[config.mk]
export PLATFORM = ihp-sg13g2
export DESIGN_NAME = access_requester
export DESIGN_NICKNAME = d
export VERILOG_FILES = /design/src/rtl/access_pkg.sv /design/src/rtl/grant_timer.sv /design/src/rtl/access_requester.sv
export SDC_FILE = /design/constraint.sdc
export NUM_CORES = 1
export LEC_CHECK = 0
export ABC_AREA = 1
export BUFFER_PORTS_ARGS = -buffer_cell sg13g2_buf_4
export CELL_PAD_IN_SITES_DETAIL_PLACEMENT = 1
export CELL_PAD_IN_SITES_GLOBAL_PLACEMENT = 1
export CORE_UTILIZATION = 42
export CTS_CLUSTER_DIAMETER = 120
export DETAILED_ROUTE_END_ITERATION = 10
export MAX_ROUTING_LAYER = Metal4
export PLACE_DENSITY = 0.86
export SYNTH_ARGS = -nofsm -noshare
export SYNTH_HDL_FRONTEND = slang
export SYNTH_SLANG_ARGS = --single-unit
[constraint.sdc]
create_clock -name clock -period 1.3 [get_ports clock]
set_input_delay 0.065 -clock clock [delete_from_list [all_inputs] [get_ports clock]]
set_output_delay 0.065 -clock clock [all_outputs]
set_load 0.05 [all_outputs]
[src/rtl/access_pkg.sv]
// Shared definitions for the access requester: FSM state encoding,
// parameter defaults and grant-line decode helpers.
package access_pkg;

    typedef enum logic [3:0] {
        IDLE,
        REQ,
        PRESENT,
        CONF1,
        GAP,
        CONF2,
        WAIT,
        GRANTED,
        DENIED
    } state_t;

    localparam int unsigned TIMEOUT_CYCLES_DEFAULT = 8;
    localparam int unsigned CONFIRM_GAP_DEFAULT    = 1;
    localparam int unsigned TIMER_W                = 4;

    // Expected line high and the other line low.
    function automatic logic grant_ok(input logic sel, input logic p, input logic q);
        return sel ? (q && !p) : (p && !q);
    endfunction

    // Non-expected line high, with or without the expected one.
    function automatic logic grant_bad(input logic sel, input logic p, input logic q);
        return sel ? p : q;
    endfunction

    function automatic logic expected_line(input logic sel, input logic p, input logic q);
        return sel ? q : p;
    endfunction

endpackage

[src/rtl/grant_timer.sv]
// Saturating grant-wait counter with a registered expiry flag.
module grant_timer
    import access_pkg::*;
#(
    parameter int unsigned LIMIT = TIMEOUT_CYCLES_DEFAULT
) (
    input  logic clock,
    input  logic reset,
    input  logic clear,
    input  logic enable,
    output logic expired
);

    logic [TIMER_W-1:0] count_q;
    logic [TIMER_W-1:0] count_inc;
    logic               expired_q;

    always_comb begin
        count_inc = (count_q == '1) ? count_q : count_q + 1'b1;
    end

    // expired_q is computed one count ahead so that during the Nth enabled
    // cycle it already reads (N >= LIMIT).
    always_ff @(posedge clock or posedge reset) begin
        if (reset) begin
            count_q   <= '0;
            expired_q <= 1'b0;
        end else if (clear) begin
            count_q   <= '0;
            expired_q <= (LIMIT <= 1);
        end else if (enable) begin
            count_q   <= count_inc;
            expired_q <= (32'(count_inc) + 32'd1 >= LIMIT);
        end
    end

    assign expired = expired_q;

endmodule

[src/rtl/access_requester.sv]
// Access requester: presents {sel,code}, emits a double confirm strobe and
// waits for the selected grant line, with timeout, abort and hold handling.
module access_requester
    import access_pkg::*;
#(
    parameter int unsigned TIMEOUT_CYCLES = TIMEOUT_CYCLES_DEFAULT,
    parameter int unsigned CONFIRM_GAP    = CONFIRM_GAP_DEFAULT
) (
    input  logic       clock,
    input  logic       reset,
    input  logic       start,
    input  logic [6:0] code,
    input  logic       sel,
    input  logic       hold,
    input  logic       abort,
    input  logic       regP,
    input  logic       regQ,
    output logic       request,
    output logic       confirm,
    output logic [7:0] user,
    output logic       busy,
    output logic       granted,
    output logic       denied
);

    state_t      state_q, state_d;
    logic [1:0]  gap_q, gap_d;
    logic [7:0]  user_q, user_d;
    logic        request_q, confirm_q, busy_q, granted_q, denied_q;
    logic        timer_clear, timer_enable, timer_expired;

    assign timer_clear  = (state_q == CONF2);
    assign timer_enable = (state_q == WAIT);

    grant_timer #(
        .LIMIT(TIMEOUT_CYCLES)
    ) u_grant_timer (
        .clock  (clock),
        .reset  (reset),
        .clear  (timer_clear),
        .enable (timer_enable),
        .expired(timer_expired)
    );

    always_comb begin
        state_d = state_q;
        gap_d   = gap_q;
        user_d  = user_q;
        unique case (state_q)
            IDLE: begin
                if (start) begin
                    state_d = REQ;
                    user_d  = {sel, code};
                end
            end
            REQ:     state_d = PRESENT;
            PRESENT: state_d = CONF1;
            CONF1: begin
                state_d = GAP;
                gap_d   = '0;
            end
            GAP: begin
                if (gap_q == 2'(CONFIRM_GAP - 1)) state_d = CONF2;
                else                              gap_d   = gap_q + 2'd1;
            end
            CONF2:   state_d = WAIT;
            WAIT: begin
                if (grant_ok(user_q[7], regP, regQ))       state_d = GRANTED;
                else if (grant_bad(user_q[7], regP, regQ)) state_d = DENIED;
                else if (timer_expired)                    state_d = DENIED;
            end
            GRANTED: begin
                if (!hold || !expected_line(user_q[7], regP, regQ)) state_d = IDLE;
            end
            DENIED:  state_d = IDLE;
            default: state_d = IDLE;
        endcase
        // Abort overrides every other transition, including a same-cycle grant.
        if (abort && state_q != IDLE) state_d = IDLE;
    end

    always_ff @(posedge clock or posedge reset) begin
        if (reset) begin
            state_q   <= IDLE;
            gap_q     <= '0;
            user_q    <= '0;
            request_q <= 1'b0;
            confirm_q <= 1'b0;
            busy_q    <= 1'b0;
            granted_q <= 1'b0;
            denied_q  <= 1'b0;
        end else begin
            state_q   <= state_d;
            gap_q     <= gap_d;
            user_q    <= user_d;
            request_q <= state_d inside {REQ, PRESENT, CONF1, GAP, CONF2, WAIT, GRANTED};
            confirm_q <= state_d inside {CONF1, CONF2};
            busy_q    <= (state_d != IDLE);
            granted_q <= (state_d == GRANTED);
            denied_q  <= (state_d == DENIED);
        end
    end

    assign request = request_q;
    assign confirm = confirm_q;
    assign user    = user_q;
    assign busy    = busy_q;
    assign granted = granted_q;
    assign denied  = denied_q;

endmodule

==> impl_summary.md, run 1 <==
Hold path
The tightest min-delay check is of the in -> reg type. The worst hold path passes through 3 cells. The worst min-delay path endpoint is user[7]$_DFFE_PP0P_. The origin of the worst min-delay path is sel.

Detailed routing
The count of nets left with antenna violations once routing finished came out at 0. The routed design has 4325 µm of wire. Dividing the detail-routed wire length by the instance count gives 25.90 µm. The routed via count divided by cell count is 5.659. The DRC violation total after the first TritonRoute iteration is 91.

The vias after detailed routing is 945. The first detailed-routing pass took 3 iterations. The remaining design rule violation count is 0.

Logic synthesis
The mapped netlist covers 0.002130 mm². Synthesis handed over a netlist of 130 instances. The number of distinct library cells after synthesis is 23. The post-synthesis average cell area is 16.39 µm².

The number of nets in the synthesized netlist is 145. For this run, the number of Yosys warnings is 1. After synthesis, flip-flops and latches occupy 52.90% of the total area. The register bit count reported by yosys is 23.

Global routing
The maximum number of pins on one net before global-route repair is 9. The busiest metal layer after global routing is Metal2. The number of global-route vias before repair is 1059. The Metal4 track demand over resource in global routing is 0%. For this run, global-route usage on Metal3 was measured as 7.484%.

In the global route stage, Metal2 resource usage came out at 17.52%. The first global-routing pass estimated 6955 µm of wire. Summed over all layers, the global routing overflow is 0. The number of antenna violations at the first check in global routing is 0. The total track usage is 8.254%.

Power
The static leakage is 132.6 nW. In this run the power density over the cells is 1055 mW/mm². The final total power is 0.002771 W. VDD sags by at most 6.295 mV.

Finish
The number of inserted diodes is 0. The area growth from synthesis to layout is 23.34%. Once layout is done, the placed cells without fillers occupy 0.002627 mm². The net count of the finished layout is 183. The final core area utilization is 54.72%. The fraction of final layout cells sized beyond drive strength 1 is 34.13%.

Clock tree
The maximum count of clock buffers along a single path is 2. The CTS root buffer is sg13g2_buf_4. The number of clock sinks seen by CTS is 23. Clock-pin slew was measured on the worst setup and hold paths at 0.05 ns. TritonCTS built the clock tree. The buffers inserted during post-CTS setup optimization is 0.

The number of clock buffers inserted by TritonCTS is 5. Gates resized during post-CTS repair numbered 0. The deepest level of the CTS H-tree is 2. The clock reaches the later pin of the worst-skew pair after 0.19 ns.

For this design, the CTS-stage hold fixing added 0 buffers.

Floorplanning
The starting density of the core is 44.37%. The width of the die is 106.2 µm. Row generation in the floorplan step produced 18 rows. The core area is 0.004801 mm². During tapcell insertion the tool placed 0 well taps. 28 I/O pins were placed. The die is 106.2 µm tall. The overall die area is 0.01128 mm².

Status
The flow ran to the end, and the final reports show no timing, DRC or antenna violations.

Worst setup path
The worst setup path startpoint is denied$_DFF_PP0_. STA puts the critical path data arrival time at 1.21 ns. The startpoint of the worst-slack reg-to-reg timing path is denied$_DFF_PP0_. Data on the critical path is required at its endpoint by 1.37 ns.

The critical path is of the reg -> reg type. The largest driver fanout on the critical path is 8. STA classifies the critical path endpoint as a register. Counting cells, the worst reg-to-reg path comes to 5. The endpoint identified for the worst register-to-register timing path is user[0]$_DFFE_PP0P_. The setup check on the worst reg-to-reg path leaves a slack of 0.16 ns. The kind of launch point of the worst setup path is a register.

Timing
The max-fanout violation count was 0. Across all setup checks in the final design, the least slack found is 0.1595 ns. The clock skew is 0.004483 ns. The final number of max-transition violations is 0.

The final number of hold-violating endpoints is 0. Setup repair after global routing left no endpoint under its margin. At the pin with the least slew margin, the transition time is 0.2238 ns. The number of failing setup endpoints in the final timing report is 0. In this run the tightest slew margin relative to its limit is 91.08%. The worst path needs 1.140 ns of the cycle, external delays included.

Timing would allow up to 876.8 MHz. After layout, the worst path uses 87.73% of the clock period. Summed over all failing endpoints, the final setup total negative slack is 0 ns.

Flow run
The number of violations of the max-capacitance limit is 0.

Placed design
The count of buffers added on input and output ports is 27. The placed wire-length estimate is 3564 µm. The routability congestion estimate from global placement is 0.5956. The worst slack after detailed placement is 0.1799 ns. In this run the cell area measured after placement is 0.002549 mm².
worst max-delay path, cell delays in order, from the launching register on:
cell	delay (ns)
sg13g2_dfrbpq_1	0.22
sg13g2_nor2_2	0.12
sg13g2_nand2_1	0.10
sg13g2_nor2b_1	0.12
sg13g2_buf_1	0.23
sg13g2_mux2_1	0.22
synth_stat cells (all sizes together):
cell type | instances | area (µm²)
a221oi | 1 | 14.52
nand3 | 6 | 54.43
nor2b | 3 | 34.47
mux2 | 7 | 127.0
nand3b | 2 | 25.40
dfrbpq | 23 | 1127
nand2b | 1 | 9.072
nor2 | 11 | 97.98
a21oi | 10 | 101.6
o21ai | 6 | 54.43
nand4 | 2 | 21.77
nor3 | 4 | 58.06
inv | 22 | 141.5
a22oi | 1 | 10.85
buf | 1 | 9.072
nand2 | 30 | 243.1
routing by layer:
metal   vias up  routed length (µm)
Metal3        6                1489
Metal5        -                   0
Metal2      427                2779
Metal4        0                  56
Metal1      512                   -
area by class of cell:
class | instances | area (µm²)
Inverter | 22 | 141.5
Clock inverter | 1 | 5.443
Timing Repair Buffer | 32 | 428.2
Multi-Input combinational cell | 84 | 852.8
Sequential cell | 23 | 1127
Fill cell | 341 | 2174
Clock buffer | 5 | 72.58
worst max path at each step:
stage,cells past startpoint,slack (ns),end
final,5,0.16,user[0]$_DFFE_PP0P_
after global routing,6,0.03,request$_DFF_PP0_
after CTS,5,0.15,user[0]$_DFFE_PP0P_
after detailed placement,6,0.18,request$_DFF_PP0_
after global placement,6,0.17,request$_DFF_PP0_
after floorplan,11,0.22,busy$_DFF_PP0_
registers in the layout (all words and copies together) (netlist names):
name / cells
busy: 1
confirm: 1
denied: 1
gap_q: 2
granted: 1
request: 1
state_q: 3
u_grant_timer.count_q: 4
u_grant_timer.expired: 1
user: 8
layout by cell type (no fill, tap or decap), drive strengths merged:
| cell type | count |
|---|---|
| inv | 23 |
| mux2 | 7 |
| nor2 | 11 |
| o21ai | 6 |
| nand3 | 6 |
| nor3 | 4 |
| nand3b | 2 |
| buf | 37 |
| nor2b | 3 |
| a221oi | 1 |
| a21oi | 10 |
| nand2 | 30 |
| dfrbpq | 23 |
| nand4 | 2 |
| a22oi | 1 |
| nand2b | 1 |
kinds of logic (layout without fill, tap and decap cells):
logic type	after synthesis	in the layout	share of synthesized area [%]
DFF	23	23	52.90
buffers and inverters	23	60	7.070
AOI/OAI and AO/OA	18	18	8.516
muxes	7	7	5.963
and+or+nand+nor	59	59	25.55
report_power, final:
part | internal [W] | switching (W)
clock network | 0.000144 | 0.000153
registers | 0.00129 | 0.000108
logic | 0.000417 | 0.000657
through the flow:
| step | hold WS [ns] | instances |
|---|---|---|
| after CTS | 0.03730 | 167 |
| after floorplan | 0.1644 | 130 |
| after global placement | 0.2403 | 161 |
| after detailed placement | 0.2473 | 161 |
| after global routing | 0.03485 | 167 |
| final | 0.04258 | 167 |
Power figures use the tool's default switching activity.
==> run 2: changes to the inputs <==
Settings changed: BUFFER_PORTS_ARGS -buffer_cell sg13g2_buf_4 to not set, CORE_MARGIN set to 17, CORE_UTILIZATION 42 to 47, DONT_BUFFER_PORTS set to 1, PLACE_DENSITY 0.86 to 0.85, SYNTH_HIERARCHICAL set to 1.
==> run 2 against run 1 <==
Against the previous run:
- sequential power grew 18%
- register-to-register slack lost 0.09 ns
- largest cell class unchanged
- final cell count shrank 4.2%
- highest routed layer unchanged
==> impl_summary.md, run 2 <==
Status
The flow ran to the end, and the final reports show no timing, DRC or antenna violations.

Placed design
The placed wire-length estimate came to 3513 µm (-1.4%). The count of buffers inserted at the top-level ports was 0 (-100%). The placed instance area is 0.002266 mm² (-11%). The routability congestion estimate from global placement is 0.5605 (-5.9%).

Worst setup path
The kind of critical path is reg -> reg. The number of buffers and inverters on the critical path is 2 (+1). The delay of the slowest critical-path stage is 0.26 ns (+0.03 ns). The depth of the worst register-to-register path is 8 (+3). The kind of launch point of the worst setup path is a register. The category of cells accounting for the largest share of critical-path delay is simple AND/OR/NAND/NOR gates.

The data arrival time of the critical path is 1.31 ns (+0.10 ns). The data required time at the worst endpoint is 1.38 ns (about the same). The worst setup path is captured at a register. The worst register-to-register path ends at confirm$_DFF_PP0_. The largest driver fanout on the critical path is 5 (-3). The worst register-to-register path begins at state_q[1]$_DFF_PP0_. Counting stages on the worst path, the most repeated cell is sg13g2_nand2_2. Traced cell by cell, the critical path runs through nor2b_2 > nand2_2 > inv_2 > nand2_2 > nand3_1 > nand4_1 > buf_2 > a21oi_2. The library cell contributing the largest single delay on the critical path is sg13g2_dfrbpq_1.

The flop-to-flop setup slack was 0.07 ns (-0.09 ns).

Finish
The final core area utilization is 56.09% (+1.4 points). The count of nets after finishing is 176 (-3.8%). The post-route cell area is 0.002457 mm² (-6.5%).

The number of flip-flops under the largest register name came to 8 (unchanged). The growth of design area from synthesis to finish is 10.08%. The library cell used most frequently in the layout, excluding fill and tap cells, is sg13g2_dfrbpq_1. The fraction of final layout cells sized beyond drive strength 1 was 25.00% (-9.1 points). The number of inserted diodes is 0 (unchanged).

In the layout the commonest cells are sg13g2_dfrbpq_1, sg13g2_inv_1, sg13g2_nand2_1, sg13g2_nand2_2.

Clock tree
The clock edge transition at the registers on the reported setup and hold paths came to 0.08 ns (+0.03 ns). The TritonCTS clock tree is done. The deepest level of the CTS H-tree is 2 (unchanged).

The maximum count of clock buffers along a single path is 2 (unchanged). The CTS root buffer is sg13g2_buf_2. The number of gates resized after cts is 0 (unchanged). The number of clock buffers inserted by TritonCTS was 5 (unchanged).

The number of clock sinks seen by CTS came to 23 (unchanged). The insertion delay of the later-clocked pin in the worst-skew pair is 0.21 ns (+0.02 ns).

Detailed routing
The routed length per instance came to 29.44 µm (+14%). The remaining design rule violation count is 0 (unchanged). The total length of routed wires came to 4710 µm (+8.9%). The DRC violation total after the first TritonRoute iteration came to 90 (-1.1%). The Metal2 wire length is 3181 µm (+14%). The routed via count divided by cell count is 6.263 (+11%). The wire length on Metal4 was 83 µm (+48%).

The total Metal3 wirelength after detailed routing is 1445 µm (-3.0%). The count of nets left with antenna violations after detail routing was 0 (unchanged). The number of detailed-routing iterations run before antenna repair is 4 (+1).

The vias after detailed routing is 1002 (+6.0%).

Flow run
The number of violations of the max-capacitance limit is 0 (unchanged).

Timing
The period utilization came to 94.59% (+6.9 points). The clock skew is 0.008145 ns (+0.003661 ns). The accumulated negative setup slack is 0 ns (unchanged).

The number of failing setup endpoints in the final timing report was 0 (unchanged). The worst hold slack is 0.05649 ns (+0.01390 ns). The minimum clock period after layout is 1.230 ns (+0.08913 ns). The final number of max-transition violations is 0 (unchanged). The final number of hold-violating endpoints came to 0 (unchanged). The max-fanout violation count is 0 (unchanged). The transition time at the pin with the least slew margin came to 0.2889 ns (+0.06512 ns). The relative slew slack is 88.48% (-2.6 points). The timing-limited maximum frequency is 813.3 MHz (-7.2%).

Logic synthesis
By instance count, the leading cell after synthesis is sg13g2_dfrbpq_1. The area fraction of the dominant cell type after synthesis is 50.49% (-2.4 points). The number of distinct library cells after synthesis is 25 (+8.7%). In the post-synthesis netlist, the biggest area contributors are sg13g2_dfrbpq_1, sg13g2_nand2_2, sg13g2_nand2_1. The sequential fraction of the synthesis area was 50.49% (-2.4 points). The share of the synthesized netlist area taken by xor and xnor gates is 0.6504% (+0.65 points).

The commonest cells after synthesis are sg13g2_dfrbpq_1, sg13g2_inv_1, sg13g2_nand2_1. The compound-cell area share of the yosys netlist came to 7.966% (-0.55 points). The largest total area in the synthesized netlist belongs to sg13g2_dfrbpq_1.

The count of yosys warnings during synthesis came to 4 (+3). The number of standard cells after synthesis is 140 (+7.7%). The cell area after synthesis is 0.002232 mm² (+4.8%). In the synthesized netlist the dominant register cell turns out to be sg13g2_dfrbpq_1. The synthesized netlist net count is 155 (+6.9%). The post-synthesis average cell area is 15.94 µm² (-2.7%).

The simple logic cell fraction of the synthesized area came to 26.91% (+1.4 points). The register bit count reported by yosys is 23 (unchanged). After synthesis, the largest family of logic cells by area is simple AND/OR/NAND/NOR gates. The fraction of synthesized area in multiplexers is 5.691% (-0.27 points).

Floorplanning
The number of top-level pins came to 28 (unchanged). The cell row count is 17 (-1). The starting density of the core is 50.95% (+6.6 points). The number of well taps was 0 (unchanged).

The overall die area is 0.01059 mm² (-6.1%). The core area is 0.004380 mm² (-8.8%). The vertical die dimension is 102.9 µm (-3.1%). The width of the die is 102.9 µm (-3.1%).

Global routing
The first-pass GRT wire length is 7329 µm (+5.4%). The number of global-route vias before repair is 1056 (-0.28%). The maximum number of pins on one net before global-route repair was 9 (unchanged). The total track usage is 9.155% (+0.90 points). The remaining global-route overflow was 0 (unchanged). The number of antenna violations at the first check in global routing came to 0 (unchanged).

Power
The static leakage came to 116.2 nW (-12%). The power density normalized to cell area was 1044 mW/mm² (-1.0%). The maximum resistive drop on vdd is 11.70 mV (+86%).

The final total power was 0.002565 W (-7.4%).

Hold path
The path category of the worst min-delay check is in -> async.
-- run 2: cell count changes after synthesis, sizes merged, moves of 2 or more --
cell and change:
nor2b +2, nand3 +2, inv +5, o21ai +2
a21oi -2, nand2 +4
-- run 2: cell families after synthesis --
kind of cell	after synthesis
xor gates and xnor gates	1
DFF	23
AOI/OAI and AO/OA	17
muxes	7
and+or+nand+nor	64
buffers and inverters	28
-- run 2: worst reg2reg max path: stages (launching register included) --
cell	delay, ns
sg13g2_dfrbpq_1	0.26
sg13g2_nor2b_2	0.17
sg13g2_nand2_2	0.09
sg13g2_inv_2	0.09
sg13g2_nand2_2	0.09
sg13g2_nand3_1	0.10
sg13g2_nand4_1	0.13
sg13g2_buf_2	0.13
sg13g2_a21oi_2	0.05
-- run 2: power breakdown --
part / total [W] / internal (W) / switching [W]
registers: 0.00165 / 0.00127 / 0.000382
clock network: 0.000244 / 0.0000798 / 0.000164
logic: 0.000668 / 0.000290 / 0.000378
-- run 2: final cells by class --
cell class / count / area (µm²)
clock buffers: 5 / 45.36
clock inverters: 1 / 5.443
fillers: 299 / 1923
inverters: 27 / 176.0
multi-input cells: 89 / 919.9
flip-flops and latches: 23 / 1127
repair buffers: 15 / 183.3
-- run 2: per-stage QoR --
step           cells  worst slack (ns)
2_1_floorplan    140            0.2049
3_3_place_gp     145            0.1819
3_5_place_dp     145            0.1177
4_1_cts          159           0.09276
5_1_grt          160          -0.02312
6_report         160           0.07039
-- run 2: repair_timing --
item,CTS,global route
endpoints found under the setup margin,0,1
setup buffers,0,1
hold buffers,8,0
endpoints found under the hold margin,8,0
-- run 2: how the worst max path moves through the flow --
stage / startpoint / to / slack [ns] / depth (start not counted)
3_3_place_gp: state_q[0]$_DFF_PP0_ / busy$_DFF_PP0_ / 0.18 / 7
3_5_place_dp: state_q[0]$_DFF_PP0_ / busy$_DFF_PP0_ / 0.12 / 7
4_1_cts: state_q[0]$_DFF_PP0_ / busy$_DFF_PP0_ / 0.09 / 7
5_1_grt: state_q[1]$_DFF_PP0_ / confirm$_DFF_PP0_ / -0.02 / 8
6_report: state_q[1]$_DFF_PP0_ / confirm$_DFF_PP0_ / 0.07 / 8
2_1_floorplan: state_q[3]$_DFF_PP0_ / busy$_DFF_PP0_ / 0.20 / 7
-- run 2: metal layers --
layer | vias up | global-route usage [%] | part of all wire [%]
Metal5 | - | - | 0
Metal4 | 0 | 0 | 1.8
Metal3 | 14 | 7.333 | 31
Metal2 | 492 | 20.76 | 68
Metal1 | 496 | - | -
==> run 3: changes to the inputs <==
Settings changed: BUFFER_PORTS_ARGS set to -buffer_cell sg13g2_buf_4, CORE_UTILIZATION 47 to 42, DONT_BUFFER_PORTS 1 to not set, REMOVE_ABC_BUFFERS set to 1.
==> run 3 against run 2 <==
Against the previous run:
- critical path depth unchanged
- largest power group unchanged
- first-iteration DRC count shrank 32%
- clock skew grew 0.0022 ns
- sequential power is 15% lower
- flip-flop and latch count did not move
- die area up 7.9%
- design area up 12%
- setup slack improved by 0.032 ns
- count of clock-buffer cells in the layout stayed put
- register-to-register slack better by 0.03 ns
- global-route usage down 0.98 points
- total power is 9.0% higher
==> impl_summary.md, run 3 (synthesis gave the netlist of run 2 again) <==
Finish
The number of inserted diodes is 0 (unchanged). The fraction of final layout cells sized beyond drive strength 1 came to 38.76% (+14 points). The growth of design area from synthesis to finish is 23.09%.

The post-route cell area is 0.002747 mm² (+12%). Leaving out fill and tap cells, the most frequent cell in the layout is sg13g2_buf_4. The count of nets after finishing is 194 (+10%).

Leaving out fill and tap cells, the most frequent cells in the layout are sg13g2_buf_4, sg13g2_inv_1, sg13g2_dfrbpq_1, sg13g2_nand2_1, sg13g2_nand2_2. The number of flip-flops under the largest register name is 8 (unchanged).

Global routing
The number of antenna violations at the first check in global routing was 0 (unchanged). The number of global-route vias before repair is 1100 (+4.2%). The maximum number of pins on one net before global-route repair is 9 (unchanged). The total track usage is 8.179% (-0.98 points). The remaining global-route overflow is 0 (unchanged).

The first-pass GRT wire length is 7142 µm (-2.6%).

Worst setup path
The largest driver fanout on the critical path is 6 (+1). The data arrival time of the critical path is 1.28 ns (-0.03 ns). STA classifies the critical path startpoint as a register. The critical path in this run is classified as reg -> reg. The worst setup path startpoint is state_q[0]$_DFF_PP0_. The worst register-to-register path begins at state_q[0]$_DFF_PP0_. The data required time at the worst endpoint is 1.39 ns (about the same). STA classifies the critical path endpoint as a register.

Detailed routing
The total Metal3 wirelength after detailed routing is 1633 µm (+13%). The remaining design rule violation count came to 0 (unchanged). The routed length per instance is 25.26 µm (-14%). The Metal2 wire length is 2839 µm (-11%).

The DRC violation total after the first TritonRoute iteration is 61 (-32%). The routed via count divided by cell count is 5.685 (-9.2%). The wire length on Metal4 is 25 µm (-70%).

The total length of routed wires came to 4497 µm (-4.5%). The vias after detailed routing is 1012 (+1.0%). The number of detailed-routing iterations run before antenna repair is 5 (+1). The count of nets left with antenna violations after detail routing was 0 (unchanged).

Floorplanning
The number of top-level pins was 28 (unchanged). The width of the die is 106.9 µm (+3.9%). The number of well taps is 0 (unchanged). The starting density of the core is 45.25% (-5.7 points). The core area is 0.004932 mm² (+13%). The vertical die dimension was 106.9 µm (+3.9%). The overall die area is 0.01143 mm² (+7.9%). The cell row count came to 18 (+1).

Hold path
The path category of the worst min-delay check is in -> reg. The origin of the worst min-delay path is sel.

Clock tree
The insertion delay of the later-clocked pin in the worst-skew pair is 0.19 ns (-0.02 ns). The number of clock sinks seen by CTS was 23 (unchanged). The deepest level of the CTS H-tree is 2 (unchanged).

The maximum count of clock buffers along a single path is 2 (unchanged). The TritonCTS clock tree is done. The number of clock buffers inserted by TritonCTS is 5 (unchanged).

The CTS root buffer is sg13g2_buf_4. The clock edge transition at the registers on the reported setup and hold paths is 0.05 ns (-0.03 ns).

Timing
The max-fanout violation count came to 0 (unchanged). The clock skew is 0.01039 ns (+0.002246 ns). The minimum clock period after layout is 1.198 ns (-0.03189 ns).

The accumulated negative setup slack is 0 ns (unchanged). The final number of hold-violating endpoints is 0 (unchanged). The final number of max-transition violations came to 0 (unchanged). The worst hold slack is 0.03686 ns (-0.01963 ns).

The timing-limited maximum frequency is 834.9 MHz (+2.7%). The period utilization is 92.13% (-2.5 points). The transition time at the pin with the least slew margin came to 0.2371 ns (-0.05182 ns). The relative slew slack was 90.55% (+2.1 points). The number of failing setup endpoints in the final timing report came to 0 (unchanged).

Power
The static leakage is 136.3 nW (+17%). The maximum resistive drop on vdd was 11.99 mV (+2.5%). The power density normalized to cell area is 1017 mW/mm² (-2.6%).

Placed design
The routability congestion estimate from global placement is 0.5602 (about the same). The placed instance area is 0.002658 mm² (+17%). The placed wire-length estimate came to 3726 µm (+6.0%).

The count of buffers inserted at the top-level ports is 27 (+27).

Flow run
The number of violations of the max-capacitance limit is 0 (unchanged).

Status
The run finished with clean final reports.
-- run 3: per-stage QoR --
stage	total power [W]	setup WS (ns)	util, %	cells
after floorplan	0.002118	-0.0001421	-	139
after global placement	0.002453	0.08189	53.90	171
after detailed placement	0.002493	0.05495	53.90	171
after CTS	0.002796	0.01475	55.48	177
after global routing	0.002930	-0.0005466	55.70	178
final	0.002794	0.1023	55.70	178
-- run 3: timing repair --
item / in CTS / in global routing
setup buffers: 0 / 1
hold buffers: 0 / 0
endpoints found under the setup margin: 0 / 8
resized for setup: 0 / 2
-- run 3: worst paths after layout --
check | end | slack (ns) | depth (start not counted)
min in group asynchronous | u_grant_timer/count_q[2]$_DFFE_PP0P_ | 0.19 | 2
max | state_q[0]$_DFF_PP0_ | 0.10 | 8
min | user[7]$_DFFE_PP0P_ | 0.04 | 3
min reg2reg | u_grant_timer/count_q[2]$_DFFE_PP0P_ | 0.32 | 2
max reg2reg | state_q[0]$_DFF_PP0_ | 0.10 | 8
max in group asynchronous | user[3]$_DFFE_PP0P_ | 0.87 | 3
-- run 3: power breakdown --
part / internal (W) / switching, W
registers: 0.00128 / 0.000125
logic: 0.000443 / 0.000646
clock network: 0.000144 / 0.000159
-- run 3: cell type report --
class / count / area [µm²]
clock buffer: 5 / 72.58
clock inverter: 1 / 5.443
fill: 330 / 2185
inverter: 27 / 176.0
multi-input combinational: 89 / 919.9
sequential: 23 / 1129
timing repair buffer: 33 / 444.5
-- run 3: critical path, stage by stage (launching register included) --
cell and delay (ns):
sg13g2_dfrbpq_1 0.26, sg13g2_nor2_2 0.11, sg13g2_nand2_2 0.04, sg13g2_nor2b_1 0.08, sg13g2_a21oi_1 0.10, sg13g2_nand3_1 0.10
sg13g2_o21ai_1 0.23, sg13g2_buf_1 0.13, sg13g2_inv_1 0.03
-- run 3: layer usage --
metal | vias to the layer above | GRT usage, % | part of all wire, %
Metal4 | 0 | 0 | 0.56
Metal3 | 13 | 7.918 | 36
Metal2 | 462 | 16.70 | 63
Metal5 | - | - | 0
Metal1 | 537 | - | -
